$ cat src/rtl/alu_cmd_sequencer.sv
// alu_cmd_sequencer: command initiator for the accumulator ALU breadboard.
// Holds a program of {opcode, operand} entries, issues one entry per cycle on
// opcode/A, captures the ALU result bus (acc_in) for every issued entry into a
// small result FIFO and pulses done once the FIFO has drained.
//
// Ports:
//   clk, rst                 clock, synchronous active-high reset
//   ld_valid/ld_data/ld_ready program-load handshake (append to program)
//   clear                    empty the program (IDLE only, wins over start)
//   start                    begin a run (IDLE only)
//   busy, done               run status; done is a one-cycle pulse
//   opcode, A                registered ALU command; 0 whenever nothing issued
//   acc_in                   ALU combinational next-accumulator value
//   res_valid/res_data/res_op/res_ready  result FIFO head and pop handshake
module alu_cmd_sequencer #(
  parameter int unsigned DEPTH     = 16,
  parameter int unsigned RES_DEPTH = 4,
  parameter logic [3:0]  HALT_OP   = 4'hF
) (
  input  logic        clk,
  input  logic        rst,
  input  logic        ld_valid,
  input  logic [19:0] ld_data,
  output logic        ld_ready,
  input  logic        clear,
  input  logic        start,
  output logic        busy,
  output logic        done,
  output logic [3:0]  opcode,
  output logic [15:0] A,
  input  logic [31:0] acc_in,
  output logic        res_valid,
  output logic [31:0] res_data,
  output logic [3:0]  res_op,
  input  logic        res_ready
);

  localparam int unsigned AddrW  = $clog2(DEPTH);
  localparam int unsigned PtrW   = $clog2(DEPTH) + 1;
  localparam int unsigned FAddrW = (RES_DEPTH > 1) ? $clog2(RES_DEPTH) : 1;
  localparam int unsigned CntW   = $clog2(RES_DEPTH + 1);

  localparam logic [PtrW-1:0]   DepthP    = PtrW'(DEPTH);
  localparam logic [CntW-1:0]   ResDepthC = CntW'(RES_DEPTH);
  localparam logic [FAddrW-1:0] FLast     = FAddrW'(RES_DEPTH - 1);

  typedef enum logic [1:0] {StIdle, StRun, StDrain} state_e;

  state_e state_q, state_d;

  logic [19:0] prog_mem [DEPTH];
  logic [35:0] res_mem  [RES_DEPTH];

  logic [PtrW-1:0]   wr_ptr_q, wr_ptr_d;
  logic [PtrW-1:0]   pc_q, pc_d;
  logic [3:0]        opcode_q, opcode_d;
  logic [15:0]       a_q, a_d;
  logic              iss_q, iss_d;
  logic              done_q, done_d;
  logic [FAddrW-1:0] fifo_head_q, fifo_head_d;
  logic [FAddrW-1:0] fifo_tail_q, fifo_tail_d;
  logic [CntW-1:0]   fifo_cnt_q, fifo_cnt_d;

  logic [19:0]       cur_entry;
  logic [3:0]        cur_op;
  logic              ld_fire;
  logic              push;
  logic              pop;
  logic [CntW-1:0]   cnt_post;
  logic              prog_end;
  logic              can_issue;
  logic              start_ok;

  function automatic logic [FAddrW-1:0] fifo_inc(input logic [FAddrW-1:0] p);
    return (p == FLast) ? '0 : p + 1'b1;
  endfunction

  // State register and datapath registers.
  always_ff @(posedge clk) begin
    if (rst) begin
      state_q     <= StIdle;
      wr_ptr_q    <= '0;
      pc_q        <= '0;
      opcode_q    <= '0;
      a_q         <= '0;
      iss_q       <= 1'b0;
      done_q      <= 1'b0;
      fifo_head_q <= '0;
      fifo_tail_q <= '0;
      fifo_cnt_q  <= '0;
    end else begin
      state_q     <= state_d;
      wr_ptr_q    <= wr_ptr_d;
      pc_q        <= pc_d;
      opcode_q    <= opcode_d;
      a_q         <= a_d;
      iss_q       <= iss_d;
      done_q      <= done_d;
      fifo_head_q <= fifo_head_d;
      fifo_tail_q <= fifo_tail_d;
      fifo_cnt_q  <= fifo_cnt_d;
    end
  end

  // Storage arrays are not reset.
  always_ff @(posedge clk) begin
    if (ld_fire) begin
      prog_mem[wr_ptr_q[AddrW-1:0]] <= ld_data;
    end
    if (push) begin
      res_mem[fifo_tail_q] <= {opcode_q, acc_in};
    end
  end

  // Next-state logic.
  always_comb begin
    state_d = state_q;
    unique case (state_q)
      StIdle:  if (start_ok && (wr_ptr_q != '0)) state_d = StRun;
      StRun:   if (prog_end) state_d = StDrain;
      StDrain: if (fifo_cnt_q == '0) state_d = StIdle;
      default: state_d = StIdle;
    endcase
  end

  // Datapath next values.
  always_comb begin
    cur_entry = prog_mem[pc_q[AddrW-1:0]];
    cur_op    = cur_entry[19:16];
    start_ok  = (state_q == StIdle) && start && !clear;
    ld_fire   = ld_valid && ld_ready && !clear;

    // The entry currently on opcode/A is captured at this edge; the ALU
    // accumulator updates at the same edge, so acc_in is that entry's result.
    push     = iss_q;
    pop      = res_ready && (fifo_cnt_q != '0);
    cnt_post = fifo_cnt_q + CntW'(push) - CntW'(pop);

    prog_end  = (pc_q >= wr_ptr_q) || (cur_op == HALT_OP);
    // Only issue when the result will have a FIFO slot at the following edge.
    can_issue = (state_q == StRun) && !prog_end && (cnt_post < ResDepthC);

    wr_ptr_d = wr_ptr_q;
    if ((state_q == StIdle) && clear) begin
      wr_ptr_d = '0;
    end else if (ld_fire) begin
      wr_ptr_d = wr_ptr_q + 1'b1;
    end

    pc_d     = pc_q;
    opcode_d = '0;
    a_d      = '0;
    iss_d    = 1'b0;
    if (start_ok && (wr_ptr_q != '0)) begin
      pc_d = '0;
    end else if (can_issue) begin
      pc_d     = pc_q + 1'b1;
      opcode_d = cur_op;
      a_d      = cur_entry[15:0];
      iss_d    = 1'b1;
    end

    done_d = (start_ok && (wr_ptr_q == '0)) ||
             ((state_q == StDrain) && (fifo_cnt_q == '0));

    fifo_head_d = pop  ? fifo_inc(fifo_head_q) : fifo_head_q;
    fifo_tail_d = push ? fifo_inc(fifo_tail_q) : fifo_tail_q;
    fifo_cnt_d  = cnt_post;
  end

  // Outputs.
  always_comb begin
    busy      = (state_q != StIdle);
    done      = done_q;
    ld_ready  = (state_q == StIdle) && (wr_ptr_q < DepthP) && !start && !rst;
    opcode    = opcode_q;
    A         = a_q;
    res_valid = (fifo_cnt_q != '0);
    {res_op, res_data} = res_mem[fifo_head_q];
  end

endmodule

$ cat config.mk
export PLATFORM = ihp-sg13g2
export DESIGN_NAME = alu_cmd_sequencer
export DESIGN_NICKNAME = d
export VERILOG_FILES = /design/src/rtl/alu_cmd_sequencer.sv
export SDC_FILE = /design/constraint.sdc
export NUM_CORES = 1
export LEC_CHECK = 0
export BUFFER_PORTS_ARGS = -buffer_cell sg13g2_buf_2
export CAP_MARGIN = 20
export CORE_ASPECT_RATIO = 1.4
export CORE_UTILIZATION = 30
export CTS_BUF_LIST = sg13g2_buf_16
export DETAILED_ROUTE_END_ITERATION = 12
export PLACE_DENSITY_LB_ADDON = 0.08
export SYNTH_ARGS = -nofsm -noshare
export SYNTH_HDL_FRONTEND = slang
export SYNTH_SLANG_ARGS = --single-unit
$ cat constraint.sdc
create_clock -name clk -period 4 [get_ports clk]
set_input_delay 0.8 -clock clk [delete_from_list [all_inputs] [get_ports clk]]
set_output_delay 0.8 -clock clk [all_outputs]
set_load 0.005 [all_outputs]
Yosys cells after proc, flatten, opt, wreduce, memory -nomap -nowiden
Memory sizes are Yosys's and may differ from the RTL's. A register that Yosys moved wholly into a read port is not among the register bits.
Index checks and enable logic that the tools add are counted.
Widths: inputs -> output; s select.
{"block": "op_classes", "add_sub_neg": 6, "magnitude_cmp": 3, "n_eq_ne": 8, "n_mux": 15, "bitwise_logic": 1, "reduce_logical": 30}
{"cell": "$logic_and 1x1->1", "count": 14}
{"cell": "$mux 2", "count": 7}
{"cell": "$add 5x1->5 const B", "count": 2}
{"cell": "$mux 4", "count": 2}
{"cell": "$eq 2x2->1 const B", "count": 3}
{"cell": "$pmux 2 s3", "count": 1}
{"cell": "$ge 5x5->1", "count": 1}
{"cell": "$logic_not 5->1", "count": 1}
{"cell": "$lt 5x5->1 const B", "count": 1}
{"cell": "$mux 1", "count": 5}
{"cell": "$reduce_bool 5->1", "count": 1}
{"cell": "$add 2x1->2 const B", "count": 2}
{"cell": "$eq 4x4->1 const B", "count": 1}
{"cell": "$logic_not 1->1", "count": 4}
{"cell": "$ne 2x2->1 const B", "count": 2}
{"cell": "$reduce_or 2->1", "count": 2}
{"cell": "$add 3x1->3", "count": 1}
{"cell": "$logic_not 3->1", "count": 1}
{"cell": "$lt 3x3->1 const B", "count": 1}
{"cell": "$reduce_and 3->1", "count": 1}
{"cell": "$reduce_bool 3->1", "count": 1}
{"cell": "$reduce_or 3->1", "count": 1}
{"cell": "$sub 3x1->3", "count": 1}
{"cell": "$eq 2x1->1 const B", "count": 1}
{"cell": "other kinds (5)", "count": 6}
{"block": "word_totals", "register_bits": 41, "ramBits": 464, "in_bits": 58, "output_inout_bits": 60, "word_cells": 75, "n_memories": 2}
{"name": "prog_mem", "depth": 16, "word_bits": 20, "rd": 1, "rd_ports_with_merged_regs": 1, "wr": 1, "line": "51", "source": "logic [19:0] prog_mem [DEPTH];"}
{"name": "res_mem", "depth": 4, "word_bits": 36, "rd": 1, "rd_ports_with_merged_regs": 1, "wr": 1, "line": "52", "source": "logic [35:0] res_mem [RES_DEPTH];"}

Longest topological paths before layout
Gate-level depths: netlist of run 1.
{"block": "depth", "depth_word": 8, "depth_mapped": 11}

Least setup slack after synthesis of run 1
No wires, ideal clock.
{"block": "synth_path", "path_kind": "input-to-reg", "start": "input rst", "end": "memory prog_mem[15][0]", "setup_time_ns": 0.118, "arrival_ns": 1.941, "setup_slack_ns": 1.941, "stages": 11, "n_path_buf": 5, "path_cell_list": "buf_8 or2_1 nor4_2 and3_1 buf_2 and3_1 buf_4 nand3_1 buf_4 buf_8 mux2_1"}
{"block": "synth_via", "elab_chain_len": 6}
{"element": "from (decl)", "line": "21", "source": "input logic rst,"}
{"element": "$logic_not 1->1", "line": "175", "source": "ld_ready = (state_q == StIdle) && (wr_ptr_q < DepthP) && !start && !rst;"}
{"element": "$logic_and 1x1->1", "line": "175"}
{"element": "named net ld_ready", "line": "24", "source": "output logic ld_ready,"}
{"element": "$logic_and 1x1->1 (2 in series)", "line": "131", "source": "ld_fire = ld_valid && ld_ready && !clear;"}
{"element": "$mux 1", "line": "107", "source": "if (ld_fire) begin"}
{"element": "$mux 1 (not written as such)", "line": "108", "source": "prog_mem[wr_ptr_q[AddrW-1:0]] <= ld_data;"}
{"element": "to (decl)", "line": "51"}
The timed path passes the listed nets, and every way through them passes these cells.

==> summary.md, run 1 <==
| Metric | Value |
|---|---|
| Status | finished with violations |
| Failing checks | max-fanout violations |
| Initial antenna violation count | 1 |
| Die H | 477 um |
| Area occupied by registers | 0.0250 sq mm |
| First-pass GRT wire length | 118000 um |
| CTS H-tree depth | 4 |
| Most frequent cells in the layout | dfrbpq_1, tiehi, mux2_1 |
| Die footprint | 0.167 sq mm |
| Synthesized area | 0.0418 sq mm |
| Port Buf Inserts | 117 |
| Top cells by area, synth | dfrbpq_1, mux2_1, mux4_1 |
| Post-CTS setup buffers | 0 |
| Max-fanout violation count | 1 |
| DP Area | 0.0461 sq mm |
| Routed wl Metal4 | 748 um |
| Avg Inst Size Synth | 29.3 sq um |
| Hold-fix buffer count after cts | 0 |
| Slew Viols, Final | 0 |
| Logic gate share of total power | 2.7% |
| Clock Sinks | 511 |
| Final Cycle Share | 65.9% |
| Worst-path cell chain | buf_1 -> buf_2 -> mux4_1 -> a22oi_1 -> a22oi_1 -> a21oi_2 -> nand4_1 -> nand2b_2 -> buf_1 -> a21oi_2 |
| Slowest cell on crit path | nand2b_2 |
| NumNets Final | 2195 |
| Hold path depth | 1 |
| Core area | 0.138 sq mm |
| DR WL Metal3 | 36500 um |
| Max incr delay on CP | 0.38 ns |
| Initial DRC Count | 449 |
| Final clock skew | 0.0102 ns |
| Net switching fraction of the power | 14.8% |
| Reg clk slew, reported paths | 0.02 ns |
| PwrDens | 239 mW/mm^2 |
| Hold Crit Endpoint | pc_q[4] |
| Post-synth cell types | 36 |
| Clock tree from TritonCTS | done |
| # rows | 116 |
| Worst Path Arrival | 2.83 ns |
| Final Core Density | 36.0% |
| I/O Pins | 118 |
| R2r endpoint | opcode[0] |
| Worst-Skew Late Latency | 0.33 ns |
| Worst Hold Class | reg -> reg |
| Max-cap violations | 0 |
| Critical Path Start Type | register |
| Hold Path Origin | pc_q[4] |
| Vias | 12498 |
| Largest net degree at the start of global routing | 17 |
| Grt total ovfl | 0 |
| Worst-margin pin slew | 0.678 ns |
| RSZ-0062 raised after global routing | false |
| Critical path fanouts, max | 8 |
| Fraction of layout cells with a size suffix above 1 | 11.3% |
| Antenna-violating nets left | 0 |
| Final hold slack | 0.309 ns |
| Post-route setup TNS | 0 ns |
| R2r worst-path depth | 10 |
| Starting Density | 30.3% |
| Sequential power share | 59.3% |
| Multi-input gate area | 0.0151 sq mm |
| NetSw | 0.00176 W |
| Top cell type by total area after synthesis | dfrbpq_1 |
| Fmax | 0.380 GHz |
| #FFs+latches synth | 511 |
| Internal power | 0.0101 W |
| Routed WL per cell | 38.0 um |
| Worst setup EP type | register |
| Tapcells | 0 |
| Post-route cell area | 0.0498 sq mm |
| HPWL Detailed | 58900 um |
| Syn-to-layout area delta | 19.0% |
| Crit path time final | 2.63 ns |
| DR DRC count | 0 |
| Clock root buffer | buf_16 |
| Post-Synthesis Cells | 1428 |
| WS Path Type | reg -> reg |
| Headroom to the max-slew limit | 73.0% |
| R2R setup slack | 1.37 ns |
| Post_cts resized | 0 |
| Setup violations, final | 0 |
| Register area share after synthesis | 59.9% |
| CTS Buf Count | 81 |
| Clock Tree Buf Depth | 3 |
| Die Wd | 351 um |
| Synth top area share | 59.9% |
| Wirelength, routed | 81200 um |
| Metal2 wire length | 43900 um |
| LEAKAGE | 5840 nW |
| Yosys warns | 1 |
| Req. time, crit path | 4.20 ns |
| Vias in the first global route | 14260 |
| GP Congestion | 0.458 |
| Fillers | 8327 |
| Clock power frac | 38.0% |
| Top Metal Used | Metal4 |
| Via-to-Cell Ratio | 5.85 |
| Global Route Usage Sum | 6.37% |
| Pre-antenna DRT Iters | 4 |
| Peak supply drop | 2920 uV |
| Final hold violations | 0 |
| N_diodes | 0 |
layer usage:
layer   vias to the layer above  track usage [%]
Metal4                        0                0
Metal5                        -                0
Metal2                     5744             15.4
Metal3                       59             10.4
Metal1                     6695                -
synth_stat cells:
cell	count
a21o_1	2
a21oi_1	5
a21oi_2	4
a221oi_1	2
a22oi_1	11
and2_1	10
and3_1	3
buf_1	92
buf_16	2
buf_2	17
buf_4	24
buf_8	15
dfrbpq_1	511
inv_1	12
mux2_1	467
mux4_1	132
nand2_1	13
nand2_2	6
nand2b_1	4
nand2b_2	1
nand3_1	8
nand3b_1	2
nand4_1	1
nor2_1	20
nor2_2	1
nor2b_1	9
nor2b_2	16
nor3_1	10
nor3_2	2
nor4_1	1
nor4_2	1
o21ai_1	10
or2_1	3
tiehi	1
xnor2_1	6
xor2_1	4
worst max-delay path: cells and delay by family (launching register included):
kind            cells  cell delay [ns]
compound gates      4             0.51
buf+inv             3             0.85
flops               1             0.33
mux                 1             0.17
simple gates        2             0.65
registers in the layout, summed over array words and instances (netlist names), named ones only:
signal	flops
fifo_head_q	2
state_q	2
done	1
opcode	4
fifo_tail_q	2
res_mem	144
fifo_cnt_q	3
pc_q	5
prog_mem	320
wr_ptr_q	5
iss_q	1
A	16
power groups by stage:
stage | clock, W | sequential (W) | combinational, W
2_1_floorplan | 0 | 0.00709 | 0.000235
3_3_place_gp | 0 | 0.00710 | 0.000317
3_5_place_dp | 0 | 0.00710 | 0.000315
4_1_cts | 0.00460 | 0.00704 | 0.000317
5_1_grt | 0.00480 | 0.00705 | 0.000354
6_report | 0.00452 | 0.00704 | 0.000318
worst max path at each step:
| stage | depth (start not counted) | end | slack (ns) |
|---|---|---|---|
| 6_report | 10 | opcode[0] | 1.37 |
| 5_1_grt | 4 | res_data[29] | 1.14 |
| 4_1_cts | 4 | res_data[29] | 1.21 |
| 3_5_place_dp | 9 | prog_mem[13][10] | 1.11 |
| 3_3_place_gp | 9 | prog_mem[13][10] | 1.13 |
| 2_1_floorplan | 11 | prog_mem[15][0] | 1.94 |
stage by stage:
stage	std cells	power, W	setup WS, ns
2_1_floorplan	1938	0.00732	1.94
3_3_place_gp	2054	0.00741	1.13
3_5_place_dp	2054	0.00741	1.11
4_1_cts	2136	0.0120	1.21
5_1_grt	2136	0.0122	1.14
6_report	2136	0.0119	1.37
area by class of cell:
cell class / count / share of cell area (%)
Sequential cell: 511 / 50.3
Multi-Input combinational cell: 754 / 30.3
Tie cell: 511 / 7.45
Clock buffer: 81 / 7.39
Timing Repair Buffer: 266 / 4.37
Inverter: 12 / 0.131
Clock inverter: 1 / 0.0109
kinds of logic after synthesis:
kind of cell | count (synthesis) | synth area share, %
flops | 511 | 59.9
mux | 599 | 32.3
compound gates | 34 | 0.880
xor+xnor | 10 | 0.347
other cells | 1 | 0.0174
simple gates | 111 | 2.56
buf+inv | 162 | 4.02
Power figures use the tool's default switching activity.
==> run 2: changes to the inputs <==
--- a/config.mk
+++ b/config.mk
@@ -5,6 +5,7 @@
 export SDC_FILE = /design/constraint.sdc
 export NUM_CORES = 1
 export LEC_CHECK = 0
+export ABC_AREA = 1
 export BUFFER_PORTS_ARGS = -buffer_cell sg13g2_buf_2
 export CAP_MARGIN = 20
 export CORE_ASPECT_RATIO = 1.4
==> constraint.sdc (replaced) <==
create_clock -name clk -period 2.4 [get_ports clk]
set_input_delay 0.48 -clock clk [delete_from_list [all_inputs] [get_ports clk]]
set_output_delay 0.48 -clock clk [all_outputs]
set_load 0.005 [all_outputs]
==> run 2 against run 1 <==
Effect of this change:
- the flow still finishes with violations (max-fanout violations)
- final area is 5.0% higher
- die area is 5.6% higher
- clock skew is 0.0016 ns lower
- first-iteration DRC count is 94% higher
- total power rose by 70%
==> summary.md, run 2 <==
| Metric | Value |
|---|---|
| GP Congestion | 0.495 (+7.9%) |
| R2r endpoint | A[2] |
| PwrDens | 387 mW/mm^2 (+62%) |
| Via-to-Cell Ratio | 5.63 (-3.8%) |
| Setup violations, final | 0 (unchanged) |
| Critical Path Start Type | register |
| Slew Viols, Final | 0 (unchanged) |
| Fmax | 0.476 GHz (+25%) |
| Routed WL per cell | 29.2 um (-23%) |
| Commonest non-fill, non-tap cell in the layout | nand2_1 |
| Tapcells | 0 (unchanged) |
| Clock root buffer | buf_16 |
| Synthesized area | 0.0444 sq mm (+6.2%) |
| RSZ-0062 raised after global routing | false |
| Avg Inst Size Synth | 16.5 sq um (-44%) |
| # rows | 120 (+3.4%) |
| Worst-margin pin slew | 0.428 ns (-0.250 ns) |
| Initial DRC Count | 869 (+94%) |
| Post-synth cell types | 34 (-5.6%) |
| Max-cap violations | 0 (unchanged) |
| Worst setup EP type | register |
| Initial antenna violation count | 2 (+1) |
| WS Path Type | reg -> reg |
| #FFs+latches synth | 511 (unchanged) |
| Hold-fix buffer count after cts | 0 (unchanged) |
| Global Route Usage Sum | 7.50% (+1.1 points) |
| Max-fanout violation count | 1 (unchanged) |
| Clock Tree Buf Depth | 3 (unchanged) |
| Vias | 19643 (+57%) |
| Final hold violations | 0 (unchanged) |
| R2R setup slack | 0.30 ns (-1.07 ns) |
| HPWL Detailed | 79000 um (+34%) |
| Antenna-violating nets left | 0 (unchanged) |
| Vias in the first global route | 20034 (+40%) |
| Most frequent cells in the layout | nand2_1, o21ai_1, dfrbpq_1, tiehi, buf_1 |
| CTS Buf Count | 81 (unchanged) |
| N_diodes | 0 (unchanged) |
| Die footprint | 0.176 sq mm (+5.6%) |
| Final Cycle Share | 87.5% (+22 points) |
| CTS H-tree depth | 4 (unchanged) |
| DR DRC count | 0 (unchanged) |
| Grt total ovfl | 0 (unchanged) |
| Reg clk slew, reported paths | 0.03 ns (about the same) |
| Req. time, crit path | 2.61 ns (-1.59 ns) |
| Post-route cell area | 0.0522 sq mm (+5.0%) |
| Synth Flop Type | dfrbpq_1 |
| Post-route setup TNS | 0 ns (unchanged) |
| Die H | 490 um (+2.8%) |
| Final clock skew | 0.00853 ns (-0.00163 ns) |
| Top post-synthesis cells by count | nand2_1, o21ai_1, dfrbpq_1 |
| Port Buf Inserts | 117 (unchanged) |
| Hold Path Origin | res_mem[3][2] |
| Fraction of layout cells with a size suffix above 1 | 9.65% (-1.6 points) |
| Failing checks | max-fanout violations |
| Syn-to-layout area delta | 17.7% |
| Starting Density | 30.2% (-0.12 points) |
| Hold path depth | 2 (+1) |
| Wirelength, routed | 102000 um (+26%) |
| DP Area | 0.0486 sq mm (+5.4%) |
| Crit path time final | 2.10 ns (-0.534 ns) |
| Worst-Skew Late Latency | 0.34 ns (about the same) |
| Worst Path Arrival | 2.31 ns (-0.52 ns) |
| Top cell type by total area after synthesis | dfrbpq_1 |
| Pre-antenna DRT Iters | 5 (+1) |
| Area occupied by registers | 0.0250 sq mm (unchanged) |
| Core area | 0.147 sq mm (+6.6%) |
| R2r worst-path depth | 11 (+1) |
| Largest net degree at the start of global routing | 17 (unchanged) |
| Number of flip-flops in the largest register | 320 (unchanged) |
| Post-CTS setup buffers | 0 (unchanged) |
| Post_cts resized | 0 (unchanged) |
| Clock Sinks | 511 (unchanged) |
| Worst Hold Class | reg -> reg |
| Final Total Pwr | 0.0202 W (+70%) |
| LEAKAGE | 6150 nW (+5.4%) |
| Register area share after synthesis | 56.4% (-3.5 points) |
| Synth top area share | 56.4% (-3.5 points) |
| Post-Synthesis Cells | 2694 (+89%) |
| Peak supply drop | 11500 uV (+290%) |
| Hold Crit Endpoint | res_mem[3][2] |
| NumNets Final | 3550 (+62%) |
| Status | finished with violations |
| I/O Pins | 118 (unchanged) |
| Fillers | 9656 (+16%) |
| Most common cell in the netlist | nand2_1 |
| Clock tree from TritonCTS | done |
| Multi-input gate area | 0.0152 sq mm (+0.90%) |
| Critical path fanouts, max | 8 (unchanged) |
| First-pass GRT wire length | 152000 um (+28%) |
| Die Wd | 360 um (+2.7%) |
| Headroom to the max-slew limit | 82.9% (+10 points) |
| Top cells by area, synth | dfrbpq_1, o21ai_1, nand2_1 |
| Final hold slack | 0.285 ns (-0.0234 ns) |
| Yosys warns | 1 (unchanged) |
-- run 2: changes by cell type in the layout (fill, tap and decap cells not counted), moves of 60 or more --
| cell | delta |
|---|---|
| inv_1 | +171 |
| a21oi_1 | +242 |
| nand2_1 | +559 |
| mux4_1 | -132 |
| mux2_1 | -463 |
| o21ai_1 | +561 |
| nand3_1 | +98 |
| nand2_2 | +60 |
| buf_1 | +151 |
-- run 2: stage by stage --
stage	worst slack [ns]	std cells	utilization [%]
after floorplan	0.860	3204	-
after global placement	0.166	3409	33.0
after detailed placement	0.152	3409	33.0
after CTS	0.172	3491	35.5
after global routing	0.00652	3491	35.5
final	0.299	3491	35.5
-- run 2: layer usage --
metal,global-route usage [%],part of all wire [%],wire length [um],vias to the layer above
Metal2,19.6,57,58600,8982
Metal5,0,0,0,-
Metal1,-,-,-,10432
Metal3,11.1,41,41800,229
Metal4,0.0974,1.6,1610,0
-- run 2: layout make-up --
| type | instances | share of cell area (%) |
|---|---|---|
| tie | 511 | 7.10 |
| inverter | 191 | 2.05 |
| clock inverter | 1 | 0.0104 |
| multi-input combinational | 1757 | 29.1 |
| clock buffer | 81 | 7.03 |
| sequential | 511 | 47.9 |
| timing repair buffer | 439 | 6.75 |
-- run 2: worst max-delay path by stage --
stage / startpoint / to / slack, ns / cells past startpoint
detailed placement: start / prog_mem[11][10] / 0.15 / 8
global route: register / A[2] / 0.007 / 11
finish: register / A[2] / 0.30 / 11
floorplan: res_ready / A[10] / 0.86 / 13
CTS: register / A[3] / 0.17 / 12
global placement: register / A[3] / 0.17 / 12
-- run 2: power by group --
part	total, W	internal, W	switching, W
Sequential	0.0115	0.0114	0.0000463
Combinational	0.00123	0.000411	0.000820
Clock	0.00755	0.00491	0.00264
-- run 2: worst max-delay path, stage by stage (launching register included) --
cell	delay [ns]
dfrbpq_1	0.28
inv_4	0.07
buf_1	0.23
buf_1	0.28
buf_1	0.20
buf_1	0.18
nand2_1	0.08
a22oi_1	0.15
nor2_1	0.07
nor3_1	0.25
a21oi_1	0.10
nor2_2	0.07
-- run 2: kinds of logic (layout without fill, tap and decap cells) --
kind of cell    count (synthesis)  count (layout)  share of synthesized area [%]
other cells                     1             511                         0.0164
flops                         511             511                           56.4
simple gates                  869             869                           15.7
xor+xnor                        2               2                         0.0654
buf+inv                       425             712                           9.28
compound gates                882             882                           18.4
mux                             4               4                          0.164
==> run 3: changes to the inputs <==
--- a/config.mk
+++ b/config.mk
@@ -9,10 +9,12 @@
 export BUFFER_PORTS_ARGS = -buffer_cell sg13g2_buf_2
 export CAP_MARGIN = 20
 export CORE_ASPECT_RATIO = 1.4
+export CORE_MARGIN = 35
 export CORE_UTILIZATION = 30
 export CTS_BUF_LIST = sg13g2_buf_16
 export DETAILED_ROUTE_END_ITERATION = 12
 export PLACE_DENSITY_LB_ADDON = 0.08
+export SKIP_LAST_GASP = 1
 export SYNTH_ARGS = -nofsm -noshare
 export SYNTH_HDL_FRONTEND = slang
 export SYNTH_SLANG_ARGS = --single-unit
==> run 3 against run 2 <==
Effect of this change:
- the flow still finishes with violations (max-fanout violations)
- via count grew 0.55%
- core utilization grew 0.33 points
- register-to-register slack gained 0.15 ns
- first-iteration DRC count shrank 17%
- clock skew is essentially flat
- hold slack is essentially flat
- fmax shrank 1.7%
- non-clock buffer count grew 14
- highest routed layer is now Metal5
==> summary.md, run 3 (synthesis gave the netlist of run 2 again) <==
| Metric | Value |
|---|---|
| Slew Viols, Final | 0 (unchanged) |
| Final Cycle Share | 89.0% (+1.5 points) |
| # rows | 119 (-0.83%) |
| R2R setup slack | 0.45 ns (+0.15 ns) |
| Clock tree from TritonCTS | done |
| First-pass GRT wire length | 150000 um (-1.1%) |
| Clock root buffer | buf_16 |
| Status | finished with violations |
| Post-route cell area | 0.0524 sq mm (+0.25%) |
| NetSw | 0.00352 W (+0.22%) |
| NumNets Final | 3564 (+0.39%) |
| Post-CTS setup buffers | 0 (unchanged) |
| HPWL Detailed | 79300 um (+0.41%) |
| Die H | 525 um (+7.1%) |
| Largest net degree at the start of global routing | 17 (unchanged) |
| Worst Hold Class | reg -> reg |
| Starting Density | 30.4% (+0.21 points) |
| Global Route Usage Sum | 6.35% (-1.2 points) |
| Internal power | 0.0167 W (about the same) |
| I/O Pins | 118 (unchanged) |
| Req. time, crit path | 1.92 ns (-0.69 ns) |
| WS Path Type | reg -> out |
| Hold-fix buffer count after cts | 0 (unchanged) |
| Logic gate share of total power | 6.2% (about the same) |
| Die footprint | 0.207 sq mm (+18%) |
| Routed WL per cell | 29.1 um (-0.53%) |
| Commonest non-fill, non-tap cell in the layout | nand2_1 |
| Tapcells | 0 (unchanged) |
| Reg clk slew, reported paths | 0.02 ns (about the same) |
| Final clock skew | 0.00834 ns (-0.000193 ns) |
| Top Metal Used | Metal5 |
| Hold Path Origin | prog_mem[9][11] |
| Number of flip-flops in the largest register | 320 (unchanged) |
| Peak supply drop | 6930 uV (-40%) |
| Net switching fraction of the power | 17.4% (+0.026 points) |
| Routed wl Metal4 | 2350 um (+46%) |
| Syn-to-layout area delta | 18.0% |
| Final hold violations | 0 (unchanged) |
| Antenna-violating nets left | 0 (unchanged) |
| Worst Path Arrival | 1.66 ns (-0.65 ns) |
| Max-fanout violation count | 1 (unchanged) |
| Headroom to the max-slew limit | 82.4% (-0.53 points) |
| N_diodes | 0 (unchanged) |
| Most frequent cells in the layout | nand2_1, o21ai_1, dfrbpq_1, tiehi, buf_1 |
| Worst-margin pin slew | 0.442 ns (+0.0134 ns) |
| Worst-Skew Late Latency | 0.33 ns (about the same) |
| CTS H-tree depth | 4 (unchanged) |
| LEAKAGE | 6080 nW (-1.1%) |
| Die Wd | 395 um (+9.7%) |
| DR WL Metal3 | 42300 um (+1.1%) |
| Worst setup EP type | primary output |
| Wirelength, routed | 102000 um (-0.13%) |
| Core area | 0.146 sq mm (-0.69%) |
| DP Area | 0.0487 sq mm (+0.27%) |
| Pre-antenna DRT Iters | 5 (unchanged) |
| Fmax | 0.468 GHz (-1.7%) |
| Sequential power share | 56.6% (about the same) |
| Initial DRC Count | 717 (-17%) |
| Via-to-Cell Ratio | 5.64 (+0.15%) |
| R2r endpoint | A[10] |
| Failing checks | max-fanout violations |
| Critical Path Start Type | register |
| R2r worst-path depth | 14 (+3) |
| Vias | 19752 (+0.55%) |
| Max-cap violations | 0 (unchanged) |
| Setup violations, final | 0 (unchanged) |
| Post-route setup TNS | 0 ns (unchanged) |
| DR DRC count | 0 (unchanged) |
| Port Buf Inserts | 117 (unchanged) |
| Crit path time final | 2.14 ns (+0.0354 ns) |
| RSZ-0062 raised after global routing | false |
| Critical path fanouts, max | 8 (unchanged) |
| Initial antenna violation count | 0 (-2) |
| Clock power frac | 37.2% (about the same) |
| Fraction of layout cells with a size suffix above 1 | 9.76% (+0.10 points) |
| Clock Sinks | 511 (unchanged) |
| Grt total ovfl | 0 (unchanged) |
| Fillers | 9540 (-1.2%) |
| CTS Buf Count | 81 (unchanged) |
| Vias in the first global route | 20089 (+0.27%) |
| Metal2 wire length | 57300 um (-2.3%) |
| GP Congestion | 0.506 (+2.3%) |
| Crit path to | res_data[29] |
| Clock Tree Buf Depth | 3 (unchanged) |
| PwrDens | 387 mW/mm^2 (-0.18%) |
| Post_cts resized | 0 (unchanged) |
[run 3: cell count changes in the layout (fill, tap and decap cells not counted)]
cell,before,now
buf_1,288,297
buf_2,142,145
buf_4,7,8
buf_8,2,3
[run 3: cell type report]
| class | count | area (sq um) | share of cell area (%) |
|---|---|---|---|
| inverter | 191 | 1070 | 2.05 |
| sequential | 511 | 25000 | 47.8 |
| tie | 511 | 3710 | 7.08 |
| clock buffer | 81 | 3670 | 7.01 |
| multi-input combinational | 1757 | 15200 | 29.1 |
| clock inverter | 1 | 5.44 | 0.0104 |
| timing repair buffer | 453 | 3660 | 6.98 |
[run 3: how the worst min path moves through the flow]
stage                        to  slack, ns  depth (start not counted)
6_report        prog_mem[9][11]       0.29                          2
2_1_floorplan  prog_mem[11][18]       0.26                          2
3_5_place_dp    prog_mem[9][15]       0.28                          2
4_1_cts                    done       0.22                          2
5_1_grt                    done       0.22                          2
3_3_place_gp   prog_mem[13][18]       0.28                          2
[run 3: metal layers]
metal | global-route usage, % | vias to the layer above
Metal5 | 0 | -
Metal4 | 0.274 | 2
Metal3 | 9.63 | 236
Metal2 | 16.1 | 9048
Metal1 | - | 10466
[run 3: power by group through the flow]
stage | Sequential [W] | Combinational, W | Clock (W)
3_3_place_gp | 0.0115 | 0.00128 | 0
4_1_cts | 0.0115 | 0.00128 | 0.00771
2_1_floorplan | 0.0115 | 0.000758 | 0
5_1_grt | 0.0115 | 0.00144 | 0.00804
6_report | 0.0115 | 0.00125 | 0.00754
3_5_place_dp | 0.0115 | 0.00128 | 0
[run 3: critical path, cell delays in order (launching register included)]
cell and delay (ns):
dfrbpq_1 0.22, buf_2 0.18, buf_2 0.17, buf_1 0.21
buf_1 0.21, a21oi_1 0.11, a22oi_1 0.11, buf_2 0.11
[run 3: metrics by stage]
| step | hold slack, ns | total power (W) | setup slack (ns) | util (%) | instances |
|---|---|---|---|---|---|
| after global placement | 0.277 | 0.0128 | 0.310 | 33.3 | 3423 |
| after detailed placement | 0.280 | 0.0128 | 0.257 | 33.3 | 3423 |
| after floorplan | 0.265 | 0.0123 | 0.860 | - | 3204 |
| after CTS | 0.221 | 0.0205 | 0.153 | 35.8 | 3505 |
| final | 0.285 | 0.0203 | 0.264 | 35.8 | 3505 |
| after global routing | 0.225 | 0.0209 | 0.0519 | 35.8 | 3505 |
